--- src/rtl/caesar_sequencer_if.sv ---
// Bundle of the digit input, encoder handshake, result output and error-count
// signals of caesar_sequencer; slave is the sequencer, master its environment.
interface caesar_sequencer_if;
  logic       in_valid;
  logic [3:0] in_digit;
  logic       in_accept;
  logic [3:0] enc_din;
  logic       enc_ready;
  logic [4:0] enc_s;
  logic       out_valid;
  logic [4:0] out_code;
  logic       out_err;
  logic       out_take;
  logic       err_clr;
  logic [3:0] err_count;
  logic       busy;

  modport master (
    output in_valid, in_digit, enc_s, out_take, err_clr,
    input  in_accept, enc_din, enc_ready, out_valid, out_code, out_err, err_count, busy
  );

  modport slave (
    input  in_valid, in_digit, enc_s, out_take, err_clr,
    output in_accept, enc_din, enc_ready, out_valid, out_code, out_err, err_count, busy
  );
endinterface

--- src/rtl/caesar_sequencer.sv ---
// Queues 4-bit digits in a 4-entry FIFO, drives each valid one through an external
// encoder (setup, one-cycle strobe, capture) and holds every result until taken.
module caesar_sequencer (
  input  logic              clk,
  input  logic              reset,
  caesar_sequencer_if.slave bus
);
  typedef enum logic [2:0] {IDLE, SETUP, STROBE, CAPTURE, HOLD} state_e;

  state_e     state_q, state_d;
  logic [3:0] mem_q [4];
  logic [3:0] mem_d [4];
  logic [1:0] wr_ptr_q, wr_ptr_d;
  logic [1:0] rd_ptr_q, rd_ptr_d;
  logic [2:0] count_q, count_d;
  logic [3:0] enc_din_q, enc_din_d;
  logic       enc_ready_q, enc_ready_d;
  logic       out_valid_q, out_valid_d;
  logic [4:0] out_code_q, out_code_d;
  logic       out_err_q, out_err_d;
  logic [3:0] err_count_q, err_count_d;

  logic       in_accept, push, pop, dispatch, err_inc, head_invalid;
  logic [3:0] head;

  assign in_accept    = (count_q < 3'd4);
  assign push         = bus.in_valid & in_accept;
  assign head         = mem_q[rd_ptr_q];
  assign head_invalid = head[3] & (head[2] | head[1]);

  // NOTE: every signal written here gets a default first, so no path leaves one
  // unassigned and no latch is inferred.
  always_comb begin
    state_d     = state_q;
    enc_din_d   = enc_din_q;
    enc_ready_d = 1'b0;
    out_valid_d = out_valid_q;
    out_code_d  = out_code_q;
    out_err_d   = out_err_q;
    pop         = 1'b0;
    dispatch    = 1'b0;
    err_inc     = 1'b0;

    unique case (state_q)
      IDLE:    dispatch = 1'b1;
      SETUP: begin
        enc_ready_d = 1'b1;
        state_d     = STROBE;
      end
      STROBE:  state_d = CAPTURE;
      CAPTURE: begin
        out_code_d  = bus.enc_s;
        out_err_d   = 1'b0;
        out_valid_d = 1'b1;
        state_d     = HOLD;
      end
      HOLD: begin
        if (bus.out_take) begin
          out_valid_d = 1'b0;
          dispatch    = 1'b1;
        end
      end
      default: state_d = IDLE;
    endcase

    // Leaving IDLE or a taken HOLD: start the next head, or short-circuit an
    // invalid digit straight to an error result without touching the encoder.
    if (dispatch) begin
      state_d = IDLE;
      if (count_q != 3'd0) begin
        pop = 1'b1;
        if (head_invalid) begin
          out_code_d  = 5'd0;
          out_err_d   = 1'b1;
          out_valid_d = 1'b1;
          err_inc     = 1'b1;
          state_d     = HOLD;
        end else begin
          enc_din_d = head;
          state_d   = SETUP;
        end
      end
    end
  end

  always_comb begin
    mem_d = mem_q;
    if (push) mem_d[wr_ptr_q] = bus.in_digit;
    wr_ptr_d = wr_ptr_q + {1'b0, push};
    rd_ptr_d = rd_ptr_q + {1'b0, pop};
    count_d  = count_q + {2'b00, push} - {2'b00, pop};

    if (bus.err_clr)                           err_count_d = 4'd0;
    else if (err_inc && err_count_q != 4'hF)   err_count_d = err_count_q + 4'd1;
    else                                       err_count_d = err_count_q;
  end

  // NOTE: sequential state uses non-blocking assignments so every flop samples
  // the pre-edge values regardless of process ordering.
  always_ff @(posedge clk or negedge reset) begin
    if (!reset) begin
      state_q     <= IDLE;
      wr_ptr_q    <= 2'd0;
      rd_ptr_q    <= 2'd0;
      count_q     <= 3'd0;
      enc_din_q   <= 4'd0;
      enc_ready_q <= 1'b0;
      out_valid_q <= 1'b0;
      out_code_q  <= 5'd0;
      out_err_q   <= 1'b0;
      err_count_q <= 4'd0;
    end else begin
      state_q     <= state_d;
      wr_ptr_q    <= wr_ptr_d;
      rd_ptr_q    <= rd_ptr_d;
      count_q     <= count_d;
      enc_din_q   <= enc_din_d;
      enc_ready_q <= enc_ready_d;
      out_valid_q <= out_valid_d;
      out_code_q  <= out_code_d;
      out_err_q   <= out_err_d;
      err_count_q <= err_count_d;
    end
  end

  // NOTE: FIFO storage is deliberately not reset; count and pointers guarantee a
  // stale entry is never read, so clearing it would only cost reset fan-out.
  always_ff @(posedge clk) begin
    mem_q <= mem_d;
  end

  assign bus.in_accept = in_accept;
  assign bus.busy      = (state_q != IDLE) || (count_q != 3'd0);
  assign bus.enc_din   = enc_din_q;
  assign bus.enc_ready = enc_ready_q;
  assign bus.out_valid = out_valid_q;
  assign bus.out_code  = out_code_q;
  assign bus.out_err   = out_err_q;
  assign bus.err_count = err_count_q;
endmodule

--- src/flat_wrapper.sv ---
// flat-port wrapper written by rule: the top's interface ports become plain ports
module caesar_sequencer_flat 
  (clk, reset, bus_in_valid, bus_in_digit, bus_enc_s, bus_out_take, bus_err_clr, bus_in_accept, bus_enc_din, bus_enc_ready, bus_out_valid, bus_out_code, bus_out_err, bus_err_count, bus_busy);
  caesar_sequencer_if bus_i ();
  input  logic clk;
  input  logic reset;
  input wire logic [$bits(bus_i.in_valid)-1:0] bus_in_valid;
  input wire logic [$bits(bus_i.in_digit)-1:0] bus_in_digit;
  input wire logic [$bits(bus_i.enc_s)-1:0] bus_enc_s;
  input wire logic [$bits(bus_i.out_take)-1:0] bus_out_take;
  input wire logic [$bits(bus_i.err_clr)-1:0] bus_err_clr;
  output wire logic [$bits(bus_i.in_accept)-1:0] bus_in_accept;
  output wire logic [$bits(bus_i.enc_din)-1:0] bus_enc_din;
  output wire logic [$bits(bus_i.enc_ready)-1:0] bus_enc_ready;
  output wire logic [$bits(bus_i.out_valid)-1:0] bus_out_valid;
  output wire logic [$bits(bus_i.out_code)-1:0] bus_out_code;
  output wire logic [$bits(bus_i.out_err)-1:0] bus_out_err;
  output wire logic [$bits(bus_i.err_count)-1:0] bus_err_count;
  output wire logic [$bits(bus_i.busy)-1:0] bus_busy;
  assign bus_i.in_valid = bus_in_valid;
  assign bus_i.in_digit = bus_in_digit;
  assign bus_i.enc_s = bus_enc_s;
  assign bus_i.out_take = bus_out_take;
  assign bus_i.err_clr = bus_err_clr;
  assign bus_in_accept = bus_i.in_accept;
  assign bus_enc_din = bus_i.enc_din;
  assign bus_enc_ready = bus_i.enc_ready;
  assign bus_out_valid = bus_i.out_valid;
  assign bus_out_code = bus_i.out_code;
  assign bus_out_err = bus_i.out_err;
  assign bus_err_count = bus_i.err_count;
  assign bus_busy = bus_i.busy;
  caesar_sequencer u_core (.clk(clk), .reset(reset), .bus(bus_i));
endmodule
--- config.mk ---
export PLATFORM = ihp-sg13g2
export DESIGN_NAME = caesar_sequencer_flat
export DESIGN_NICKNAME = d
export VERILOG_FILES = /design/src/rtl/caesar_sequencer_if.sv /design/src/rtl/caesar_sequencer.sv /design/src/flat_wrapper.sv
export SDC_FILE = /design/constraint.sdc
export NUM_CORES = 1
export LEC_CHECK = 0
export ABC_AREA = 1
export CAP_MARGIN = 10
export CORE_ASPECT_RATIO = 0.8
export CORE_MARGIN = 20
export CORE_UTILIZATION = 55
export DETAILED_ROUTE_END_ITERATION = 6
export DONT_BUFFER_PORTS = 1
export PLACE_DENSITY = 0.71
export SKIP_LAST_GASP = 1
export SLEW_MARGIN = 20
export SYNTH_ARGS = -nofsm -noshare
export SYNTH_HDL_FRONTEND = slang
export SYNTH_SLANG_ARGS = --single-unit
--- constraint.sdc ---
create_clock -name clk -period 1.2 [get_ports clk]
set_input_delay 0.24 -clock clk [delete_from_list [all_inputs] [get_ports clk]]
set_output_delay 0.24 -clock clk [all_outputs]
set_load 0.005 [all_outputs]
--- ihp-sg13g2_excerpts/config.mk ---
# Some lines of ihp-sg13g2/config.mk
# The design's config.mk overrides what is set with ?=.
export DONT_USE_CELLS += \
sg13g2_lgcp_1 \
sg13g2_sighold \
sg13g2_slgcp_1 \
sg13g2_dfrbp_2
export IO_PLACER_V ?= Metal2
export IO_PLACER_H ?= Metal3
export MIN_ROUTING_LAYER    ?= Metal2
export MAX_ROUTING_LAYER    ?= Metal5
--- ihp-sg13g2_excerpts/tech.lef ---
# Some lines of ihp-sg13g2/lef/sg13g2_tech.lef
LAYER Metal2
  TYPE ROUTING ;
  DIRECTION VERTICAL ;
  PITCH 0.48 ;
  WIDTH 0.20 ;
END Metal2
LAYER Metal3
  TYPE ROUTING ;
  DIRECTION HORIZONTAL ;
  PITCH 0.42 ;
  WIDTH 0.20 ;
END Metal3
LAYER Metal4
  TYPE ROUTING ;
  DIRECTION VERTICAL ;
  PITCH 0.48 ;
  WIDTH 0.20 ;
END Metal4
LAYER Metal5
  TYPE ROUTING ;
  DIRECTION HORIZONTAL ;
  PITCH 0.42 ;
  WIDTH 0.20 ;
END Metal5
# Some lines of ihp-sg13g2/lef/sg13g2_stdcell.lef
SITE CoreSite
  CLASS CORE ;
  SIZE 0.48 BY 3.78 ;
END CoreSite
--- ihp-sg13g2_excerpts/setRC.tcl ---
# Some lines of ihp-sg13g2/setRC.tcl
# kohm/um and pF/um, for estimates until the routed wires are extracted.
set_layer_rc -layer Metal2 -resistance 2.53519E-03 -capacitance 1.69121E-04
set_layer_rc -layer Metal3 -resistance 1.54329E-03 -capacitance 1.82832E-04
set_layer_rc -layer Metal4 -resistance 6.31424E-04 -capacitance 1.66454E-04
set_layer_rc -layer Metal5 -resistance 6.84051E-04 -capacitance 8.57431E-05
set_wire_rc -signal -resistance 2.07259E-03 -capacitance 1.73072E-04
set_wire_rc -clock -resistance 2.48603E-03 -capacitance 1.44812E-04
--- ihp-sg13g2_excerpts/cells.lib ---
/* Parts of the Liberty data used for synthesis and timing (excerpt, values as in the source).
   Cells: for some kinds of gate, the type with the most instances after synthesis of the first run.
   Some cells of the worst setup path after synthesis of the first run are included. Delay tables
   are given for some arcs of that path. Further tables are examples, with their first few index
   points only. Everything else is left out. */
/* ihp-sg13g2/lib/sg13g2_stdcell_typ_1p20V_25C.lib */
library (sg13g2_stdcell_typ_1p20V_25C) {
  delay_model : table_lookup;
  capacitive_load_unit (1,pf);
  leakage_power_unit : "1pW";
  time_unit : "1ns";
  voltage_unit : "1V";
  nom_temperature : 25;
  nom_voltage : 1.2;
  operating_conditions (sg13g2_stdcell_typ_1p20V_25C) {
    process : 1;
    temperature : 25;
    voltage : 1.2;
  }
  power_lut_template (POWER_7x7ds1) {
    variable_1 : input_transition_time;
    variable_2 : total_output_net_capacitance;
  }
  lu_table_template (TIMING_DELAY_7x7ds1) {
    variable_1 : input_net_transition;
    variable_2 : total_output_net_capacitance;
  }
  power_lut_template (passive_POWER_7x1ds1) {
    variable_1 : input_transition_time;
  }
  cell (sg13g2_buf_8) {
    area : 23.5872;
    pin (X) {
      direction : "output";
      function : "A";
      max_capacitance : 2.4;
      timing () {
        related_pin : "A";
        timing_sense : positive_unate;
        timing_type : combinational;
        cell_rise (TIMING_DELAY_7x7ds1) {
          index_1 ("0.0186, 0.0966, 0.174, 0.3294, 0.6408, 1.263, 2.5074");
          index_2 ("0.001, 0.1872, 0.312, 0.5184, 0.864, 1.44, 2.4");
          values ( \
            "0.0558704, 0.128711, 0.172578, 0.244419, 0.365035, 0.565099, 0.898737", \
            "0.0936785, 0.167695, 0.211413, 0.283443, 0.403843, 0.604508, 0.938082", \
            "0.118276, 0.194256, 0.23788, 0.309986, 0.430223, 0.630608, 0.964049", \
            "0.153844, 0.234287, 0.277558, 0.348997, 0.468887, 0.668695, 1.00243", \
            "0.202884, 0.292883, 0.335451, 0.406911, 0.526009, 0.725633, 1.05896", \
            "0.269509, 0.377137, 0.419155, 0.489546, 0.608051, 0.806617, 1.13888", \
            "0.359444, 0.487487, 0.536873, 0.606497, 0.725066, 0.923544, 1.25452" \
          );
        }
      }
    }
    pin (A) {
      direction : "input";
      capacitance : 0.00856578;
    }
  }
  cell (sg13g2_dfrbpq_1) {
    area : 48.9888;
    cell_leakage_power : 510.516;
    pin (Q) {
      direction : "output";
      function : "IQ";
      max_capacitance : 0.3;
    }
    pin (CLK) {
      direction : "input";
      capacitance : 0.00276968;
      internal_power () {
        rise_power (passive_POWER_7x1ds1) {
          index_1 ("0.0186, 0.0966");
          values ( \
            "0.0110468, 0.0106605" \
          );
        }
      }
    }
    pin (D) {
      direction : "input";
      capacitance : 0.00141962;
    }
    pin (RESET_B) {
      direction : "input";
      capacitance : 0.00508666;
    }
    ff (IQ,IQN) {
      clear : "RESET_B'";
      clocked_on : "CLK";
      next_state : "D";
    }
  }
  cell (sg13g2_inv_4) {
    area : 10.8864;
    pin (Y) {
      direction : "output";
      function : "!(A)";
      max_capacitance : 1.2;
      timing () {
        related_pin : "A";
        timing_sense : negative_unate;
        timing_type : combinational;
        cell_fall (TIMING_DELAY_7x7ds1) {
          index_1 ("0.0186, 0.0966, 0.174, 0.3294, 0.6408, 1.263, 2.5074");
          index_2 ("0.001, 0.0936, 0.156, 0.2592, 0.432, 0.72, 1.2");
          values ( \
            "0.0162646, 0.0721143, 0.106943, 0.164463, 0.260761, 0.421334, 0.688736", \
            "0.0319803, 0.117677, 0.155566, 0.214491, 0.310953, 0.471342, 0.73874", \
            "0.0399339, 0.151627, 0.196367, 0.260684, 0.359729, 0.520436, 0.787565", \
            "0.0498548, 0.202455, 0.260076, 0.338028, 0.4494, 0.616963, 0.884761", \
            "0.0632911, 0.277363, 0.355427, 0.458509, 0.59727, 0.791468, 1.07765", \
            "0.0809626, 0.381209, 0.492814, 0.63427, 0.822692, 1.06998, 1.41155", \
            "0.10351, 0.516585, 0.67809, 0.883321, 1.14304, 1.48649, 1.93155" \
          );
        }
      }
    }
    pin (A) {
      direction : "input";
      capacitance : 0.0112211;
    }
  }
  cell (sg13g2_nand2_1) {
    area : 7.2576;
    cell_leakage_power : 81.2456;
    pin (Y) {
      direction : "output";
      function : "!(A*B)";
      max_capacitance : 0.3;
      internal_power () {
        related_pin : "B";
        rise_power (POWER_7x7ds1) {
          index_1 ("0.0186, 0.0966");
          index_2 ("0.001, 0.0234");
          values ( \
            "0.00191815, 0.00206323", \
            "0.00176814, 0.00192937" \
          );
        }
      }
    }
    pin (A) {
      direction : "input";
      capacitance : 0.00288593;
    }
    pin (B) {
      direction : "input";
      capacitance : 0.00297812;
    }
  }
  cell (sg13g2_nor2b_2) {
    area : 12.7008;
    pin (Y) {
      direction : "output";
      function : "!(A+!B_N)";
      max_capacitance : 0.6;
      timing () {
        related_pin : "B_N";
        timing_sense : positive_unate;
        timing_type : combinational;
        cell_rise (TIMING_DELAY_7x7ds1) {
          index_1 ("0.0186, 0.0966, 0.174, 0.3294, 0.6408, 1.263, 2.5074");
          index_2 ("0.001, 0.0468, 0.078, 0.1296, 0.216, 0.36, 0.6");
          values ( \
            "0.0785573, 0.213982, 0.30378, 0.452294, 0.700361, 1.11411, 1.80351", \
            "0.116584, 0.252127, 0.34221, 0.490906, 0.739416, 1.15316, 1.84362", \
            "0.14183, 0.278166, 0.368214, 0.51686, 0.765546, 1.17908, 1.86885", \
            "0.178896, 0.316831, 0.406917, 0.555457, 0.803968, 1.21797, 1.90772", \
            "0.230183, 0.372619, 0.462722, 0.611102, 0.859727, 1.27363, 1.96328", \
            "0.299348, 0.451771, 0.541562, 0.690273, 0.938432, 1.35275, 2.04218", \
            "0.39223, 0.563752, 0.653312, 0.801278, 1.05065, 1.46385, 2.15312" \
          );
        }
      }
    }
    pin (A) {
      direction : "input";
      capacitance : 0.00567165;
    }
    pin (B_N) {
      direction : "input";
      capacitance : 0.00268047;
    }
  }
  cell (sg13g2_o21ai_1) {
    area : 9.072;
    cell_leakage_power : 126.64;
    pin (Y) {
      direction : "output";
      function : "!((A1+A2)*B1)";
      max_capacitance : 0.3;
    }
    pin (A1) {
      direction : "input";
      capacitance : 0.00337155;
    }
    pin (A2) {
      direction : "input";
      capacitance : 0.0033406;
    }
    pin (B1) {
      direction : "input";
      capacitance : 0.00320963;
    }
  }
}
## Use of the excerpt's cells after synthesis of the first run

Instances and area:

| library cell | number | total area (um^2) |
|---|---|---|
| nand2_1 | 66 | 479.0 |
| dfrbpq_1 | 42 | 2057.5 |
| o21ai_1 | 25 | 226.8 |
| buf_8 | 2 | 47.2 |
| nor2b_2 | 1 | 12.7 |
| inv_4 | 1 | 10.9 |
| types not in the excerpt (19) | 76 | 693.1 |
| all cells | 213 | 3527.2 |

## Worst setup path after synthesis of the first run, arc by arc

OpenSTA, ideal clock, no wires.

- Path kind: register -> register
- Launch clock arrival: 0.0000 ns

Arcs:

| library cell | pins | transitions | input slew (ns) | fanout | load (pF) | arc delay (ns) | output arrival (ns) |
|---|---|---|---|---|---|---|---|
| dfrbpq_1 | CLK->Q | rise->rise | 0.0000 | 2 | 0.0144 | 0.1863 | 0.1863 |
| inv_4 | A->Y | rise->fall | 0.0686 | 4 | 0.0140 | 0.0368 | 0.2231 |
| nor2_2 | B->Y | fall->rise | 0.0252 | 2 | 0.0058 | 0.0478 | 0.2709 |
| nand3_1 | A->Y | rise->fall | 0.0443 | 3 | 0.0116 | 0.1183 | 0.3893 |
| a21oi_2 | A1->Y | fall->rise | 0.1202 | 7 | 0.0317 | 0.1705 | 0.5597 |
| inv_2 | A->Y | rise->fall | 0.1597 | 1 | 0.0058 | 0.0523 | 0.6120 |
| nor2_2 | A->Y | fall->rise | 0.0374 | 2 | 0.0116 | 0.0776 | 0.6896 |
| buf_8 | A->X | rise->rise | 0.0740 | 10 | 0.0320 | 0.0950 | 0.7846 |
| nand2_2 | A->Y | rise->fall | 0.0317 | 1 | 0.0055 | 0.0415 | 0.8261 |
| nand2_2 | A->Y | fall->rise | 0.0315 | 1 | 0.0027 | 0.0262 | 0.8522 |
| nor2b_2 | B_N->Y | rise->rise | 0.0226 | 1 | 0.0014 | 0.0817 | 0.9340 |

- Data arrival time: 0.9340 ns
- Required time: 1.0810 ns
- Setup slack: 0.1470 ns

==> results of run 1 <==
routing by layer:
layer   global-route usage [%]  up-vias  part of all wire, %  routed length, um
Metal1                       -      781                    -                  -
Metal3                   8.714       32                   40               2328
Metal5                       0        -                    0                  0
Metal4                       0        0                  2.9                167
Metal2                   15.84      656                   57               3350
through the flow:
stage / cell area (um2) / TNS [ps] / worst slack, ps / utilization [%]
finish: 3879 / 0 / 50.79 / 63.86
floorplan: 3636 / 0 / 147.1 / -
detailed placement: 3661 / -32.32 / -18.09 / 60.27
CTS: 3841 / 0 / 21.15 / 63.23
global placement: 3661 / 0 / 49.68 / 60.27
global route: 3879 / -54.76 / -23.22 / 63.86
power by group:
part	total, mW	switching (mW)	internal [mW]
logic	1.37	0.794	0.577
registers	3.04	0.287	2.75
clock network	0.596	0.306	0.290
total	5.01	1.39	3.62
logic make-up (layout without fill, tap and decap cells):
| kind of cell | count (synthesis) | count (layout) | synth area share (%) |
|---|---|---|---|
| simple gates | 100 | 100 | 22.74 |
| flops | 42 | 42 | 58.33 |
| compound gates | 36 | 36 | 9.516 |
| buf+inv | 26 | 54 | 5.813 |
| xor+xnor | 7 | 7 | 2.881 |
| other cells | 1 | 16 | 0.2058 |
| mux | 1 | 1 | 0.5144 |
state kept, by name, indices dropped and copies added, names as in the netlist:
signal / flops
u_core.bus.enc_ready: 1
u_core.mem_q: 16
u_core.rd_ptr_q: 2
u_core.bus.err_count: 4
u_core.state_q: 3
u_core.bus.out_code: 5
u_core.bus.out_err: 1
u_core.bus.enc_din: 4
u_core.wr_ptr_q: 2
u_core.count_q: 3
u_core.bus.out_valid: 1
worst max path at each step:
stage | slack [ps] | to | depth (start not counted)
finish | 50 | u_core.bus.err_count[2]$_DFFE_PN0P_ | 10
global route | -20 | u_core.bus.err_count[2]$_DFFE_PN0P_ | 10
CTS | 20 | u_core.state_q[2]$_DFFE_PN0P_ | 9
detailed placement | -20 | u_core.state_q[2]$_DFFE_PN0P_ | 9
global placement | 50 | u_core.state_q[2]$_DFFE_PN0P_ | 9
floorplan | 150 | u_core.bus.err_count[2]$_DFFE_PN0P_ | 10
layout make-up:
cell class / count / area share, %
clock buffer: 9 / 3.368
clock inverter: 6 / 0.8419
sequential: 42 / 53.09
tie: 16 / 2.993
multi-input combinational: 144 / 32.65
timing repair buffer: 17 / 3.368
inverter: 22 / 3.695
cells in the final DEF, fill, tap and decap left out:
cell type / synthesis / final
xnor2_1: 7 / 7
dfrbpq_2: 0 / 1
buf_1: 2 / 13
nor2_1: 5 / 5
nand2b_1: 3 / 2
nand4_1: 3 / 3
nand3_1: 13 / 13
inv_4: 1 / 1
a21oi_2: 1 / 1
dfrbpq_1: 42 / 41
nor2b_2: 1 / 1
nor3_1: 2 / 2
nand2_2: 3 / 4
nor2_2: 2 / 2
nand2_1: 66 / 65
a21oi_1: 9 / 9
inv_1: 17 / 23
buf_2: 0 / 4
tiehi: 1 / 16
nand2b_2: 1 / 2
buf_4: 0 / 9
mux2_1: 1 / 1
a21o_1: 1 / 1
o21ai_1: 25 / 25
inv_8: 1 / 1
nor2b_1: 1 / 1
inv_2: 3 / 3
what timing repair did:
| action | 4_1_cts | 5_1_grt |
|---|---|---|
| gates resized for setup | 1 | 5 |
| setup buffers | 2 | 3 |
| setup endpoints to repair | 3 | 14 |
| endpoints found under the hold margin | 0 | 0 |
| pin swaps | 1 | 4 |
==> out/results.ini, run 1 <==
[route]
drc_errors=0
antenna_left=0
num_vias=1469
wl_per_cell_um=22.84
drt_wl_total_mm=5.846
drt-initial-drc-count=78
viasPerCell=5.738
dr.pass1.iters=4

[floorplanning]
initial_core_util_pct=58.06
core_um2=6075
num_rows=18
die_width_um=129.5
io_pins=32
die_area_um2=14460
num_tap_cells=0
die_h_um=111.6

[grt]
grt_pass1_wl_mm=9.352
grt_start_max_net_pins=27
grt_overflow=0
grt_use_total_pct=5.938
grt_pass1_vias=1503
antenna_found_initial=0

[place]
hpwl_mm=4.538
port_buffers=0
numPlacedInstances=236
place.gp.congestion=0.4861

[final_layout]
diodes=0
layout-area-overhead-vs-synth_pct=9.979
multiInputGateArea_um2=1266
drive_gt1_share_pct=11.33
fillCellCount=321
final_nets=266
fin_cells=256
regArea_um2=2059

[critical_path]
cpPeakStageDelay_ps=220
arrival_ps=1260
cp_max_fo=4
worstPathRequired_ps=1310
worst-r2r-setup-slack_ps=50
startpoint_type=flop
cp_top_family=simple AND/OR/NAND/NOR gates
endpoint_kind=flop
crit_start=u_core.state_q[2]$_DFFE_PN0P_
path_buf_inv=3
crit_type=flop to flop
rr_startpoint=u_core.state_q[2]$_DFFE_PN0P_
r2r-end=u_core.bus.err_count[2]$_DFFE_PN0P_
slowest_stage=dfrbpq_1
crit_chain=inv_4, nor2_2, nand3_1, a21oi_2, inv_2, nor2_2, buf_2, nand2_2, nand2_2, nor2b_2
r2r_cells=10

[synth]
synth_most_common_cell=nand2_1
synthCells=213
synth_area_leader_cell=dfrbpq_1
ys.flop_type=dfrbpq_1
synth_cell_types=25
ys_ff_latch=42
ys_warn_count=1
avgSynthCellArea_um2=16.56
yosys.area.top_type_share_pct=58.33
synth_commonest_cells=66 x nand2_1, 42 x dfrbpq_1, 25 x o21ai_1
synth_area_um2=3527
ys_top_cells_by_area=dfrbpq_1 58%, nand2_1 14%, o21ai_1 6.4%
ys_seq_area_share_pct=58.33

[sta]
hold_ws_ps=63.10
slew_viol_final=0
setup_viol=0
worst_slew_pin_slew_ps=223.7
timing.fmax_mhz=870.2
period_needed_ps=1149
relSlewSlack_pct=91.08
fin_worst_skew_ps=4.281
drv_fanout=0
final-hold-violation-count=0
fin_crit_sh_pct=95.77

[cts]
cts_tree=built
cts_made_buffers=9
cts_hold_buf=0
clock_latency_ps=230
clk_pin_slew_ps=40
h-tree-depth=3
cts_buffer_depth=2
cts.sinks=42
cts-root-buf=buf_4

[power]
power.total_mw=5.008
power.density_nw_per_um2=1291
ir_drop_v=0.01591
leakagePower_nw=153.4

[hold_path]
hold_path.startpoint=bus_err_clr
holdPathEnd=u_core.bus.err_count[3]$_DFFE_PN0P_
whs_path_depth=1
hold_path_class=primary input to flop

[status]
status=finished clean

[run]
maxCapViolCount=0

(Power assumes the default switching activity.)
==> run 2, diff against run 1 <==
==> constraint.sdc (replaced) <==
create_clock -name clk -period 1.2 [get_ports clk]
set_input_delay 0.18 -clock clk [delete_from_list [all_inputs] [get_ports clk]]
set_output_delay 0.18 -clock clk [all_outputs]
set_load 0.005 [all_outputs]
==> run 2 against run 1 <==
  * Clock power is essentially flat
  * Final cell count rose by 0.39%
  * Non-clock buffer count rose by 1
  * Total power barely moved
  * Global-route usage hardly changed
  * Utilization up 0.15 points
  * Hold slack got worse by 34 ps
  * Fmax hardly changed
  * Cell area rose by 0.23%
  * Combinational power barely moved
  * Die area unchanged
  * Critical path type unchanged
  * Largest cell class unchanged
  * Highest routed layer unchanged
==> out/results.ini, run 2 (synthesis gave the netlist of run 1 again) <==
[final_layout]
final_common_cell=nand2_1
diodes=0  ; unchanged
final_nets=267  ; +0.38%
utilization_pct=64.01  ; +0.15 points
max_flop_register=u_core.mem_q
layout-area-overhead-vs-synth_pct=10.24
drive_gt1_share_pct=10.51  ; -0.82 points
fin_area_um2=3888  ; +0.23%
largest_reg_flops=16  ; unchanged
fillCellCount=321  ; unchanged
final_cell_mix=65 x nand2_1, 41 x dfrbpq_1, 25 x o21ai_1

[place]
port_buffers=0  ; unchanged
place.gp.congestion=0.4861  ; unchanged
place_area_um2=3661  ; unchanged
dp_slack_ps=-18.09  ; unchanged
hpwl_mm=4.538  ; unchanged

[sta]
drv_fanout=0  ; unchanged
final-hold-violation-count=0  ; unchanged
worst_slew_pin_slew_ps=223.7  ; +0.02122 ps
worst_slack_ps=49.91  ; -0.8808 ps
relSlewSlack_pct=91.08  ; about the same
timing.fmax_mhz=869.5  ; about the same
fin_crit_sh_pct=95.84  ; about the same
fin_worst_skew_ps=4.227  ; -0.05409 ps
slew_viol_final=0  ; unchanged
hold_ws_ps=28.78  ; -34.32 ps
period_needed_ps=1150  ; +0.8808 ps
setup_viol=0  ; unchanged

[critical_path]
startpoint_type=flop
rr_startpoint=u_core.state_q[2]$_DFFE_PN0P_
worst-r2r-setup-slack_ps=50  ; about the same
r2r_cells=10  ; unchanged
crit_type=flop to flop
arrival_ps=1260  ; about the same
endpoint_kind=flop
worstPathRequired_ps=1310  ; about the same
r2r-end=u_core.bus.err_count[2]$_DFFE_PN0P_
cp_max_fo=4  ; unchanged

[route]
drt-initial-drc-count=69  ; -12%
wl_per_cell_um=22.92  ; +0.38%
viasPerCell=5.747  ; +0.15%
drt_wl_total_mm=5.891  ; +0.77%
num_vias=1477  ; +0.54%
dr.pass1.iters=4  ; unchanged
antenna_left=0  ; unchanged
drc_errors=0  ; unchanged

[power]
p_comb_share_pct=27.3  ; about the same
leakagePower_nw=152.9  ; -0.34%
ir_drop_v=0.01674  ; +5.2%
pwr-share-seq_pct=60.8  ; about the same
clkPwrFrac_pct=11.9  ; about the same
p_switching_mw=1.393  ; +0.41%
sw_frac_of_total_pct=27.82  ; +0.13 points
power.density_nw_per_um2=1287  ; -0.29%
p_int_mw=3.612  ; -0.23%

[grt]
grt_use_total_pct=5.945  ; +0.0072 points
grt_start_max_net_pins=27  ; unchanged
antenna_found_initial=0  ; unchanged
grt_overflow=0  ; unchanged
grt_pass1_vias=1507  ; +0.27%
grt_pass1_wl_mm=9.367  ; +0.16%

[cts]
cts_made_buffers=9  ; unchanged
cts-root-buf=buf_4
h-tree-depth=3  ; unchanged
cts.sinks=42  ; unchanged
clock_latency_ps=230  ; about the same
cts_buffer_depth=2  ; unchanged
clk_pin_slew_ps=40  ; about the same
cts_tree=built

[floorplanning]
io_pins=32  ; unchanged
die_area_um2=14460  ; unchanged
num_tap_cells=0  ; unchanged
die_width_um=129.5  ; unchanged
core_um2=6075  ; unchanged
die_h_um=111.6  ; unchanged
num_rows=18  ; unchanged
initial_core_util_pct=58.06  ; unchanged

[hold_path]
hold_path_class=primary input to flop
holdPathEnd=u_core.state_q[2]$_DFFE_PN0P_
hold_path.startpoint=bus_out_take
whs_path_depth=1  ; unchanged

[run]
maxCapViolCount=0  ; unchanged

[status]
status=finished clean

run 2: worst max-delay path by stage:
stage | startpoint | end | cells after the start
after floorplan | u_core.state_q[2]$_DFFE_PN0P_ | u_core.bus.err_count[2]$_DFFE_PN0P_ | 10
after global placement | u_core.state_q[2]$_DFFE_PN0P_ | u_core.state_q[2]$_DFFE_PN0P_ | 9
after detailed placement | u_core.rd_ptr_q[0]$_DFF_PN0_ | u_core.state_q[2]$_DFFE_PN0P_ | 9
after CTS | u_core.state_q[2]$_DFFE_PN0P_ | u_core.state_q[2]$_DFFE_PN0P_ | 9
after global routing | u_core.rd_ptr_q[0]$_DFF_PN0_ | u_core.bus.err_count[2]$_DFFE_PN0P_ | 10
final | u_core.state_q[2]$_DFFE_PN0P_ | u_core.bus.err_count[2]$_DFFE_PN0P_ | 10
run 2: repair_timing:
item,4_1_cts,5_1_grt
resized for setup,1,3
setup endpoints to repair,3,13
setup buffers,2,3
hold buffers,1,0
pin swaps,1,3
hold endpoints to repair,1,0
run 2: metrics by stage:
step	total power, mW	std cells	TNS [ps]
after floorplan	4.005	228	0
after global placement	4.262	236	0
after detailed placement	4.354	236	-32.32
after CTS	4.977	254	0
after global routing	5.313	257	-63.91
final	5.005	257	0
run 2: critical path, cell delays in order (launching register included):
cell,delay (ps)
dfrbpq_1,220
inv_4,50
nor2_2,70
nand3_1,140
a21oi_2,140
inv_2,50
nor2_2,90
buf_2,110
nand2_2,50
nand2_2,30
nor2b_2,90
run 2: power groups by stage:
| stage | Clock, mW | Combinational, mW | Sequential (mW) |
|---|---|---|---|
| 3_5_place_dp | 0 | 1.28 | 3.07 |
| 6_report | 0.595 | 1.37 | 3.04 |
| 3_3_place_gp | 0 | 1.21 | 3.05 |
| 5_1_grt | 0.662 | 1.56 | 3.09 |
| 4_1_cts | 0.611 | 1.31 | 3.05 |
| 2_1_floorplan | 0 | 1.05 | 2.95 |
run 2: final cells by class:
| class | count | area (um2) | area share [%] |
|---|---|---|---|
| flip-flops and latches | 42 | 2059 | 52.96 |
| repair buffers | 18 | 145.2 | 3.733 |
| inverters | 22 | 143.3 | 3.686 |
| clock inverters | 6 | 32.66 | 0.8399 |
| multi-input cells | 144 | 1261 | 32.43 |
| tie cells | 16 | 116.1 | 2.986 |
| clock buffers | 9 | 130.6 | 3.360 |
run 2: metal layers:
layer | vias to the layer above | GRT usage, % | wire length, um
Metal3 | 28 | 8.714 | 2340
Metal1 | 786 | - | -
Metal5 | - | 0 | 0
Metal4 | 0 | 0 | 102
Metal2 | 663 | 15.88 | 3448
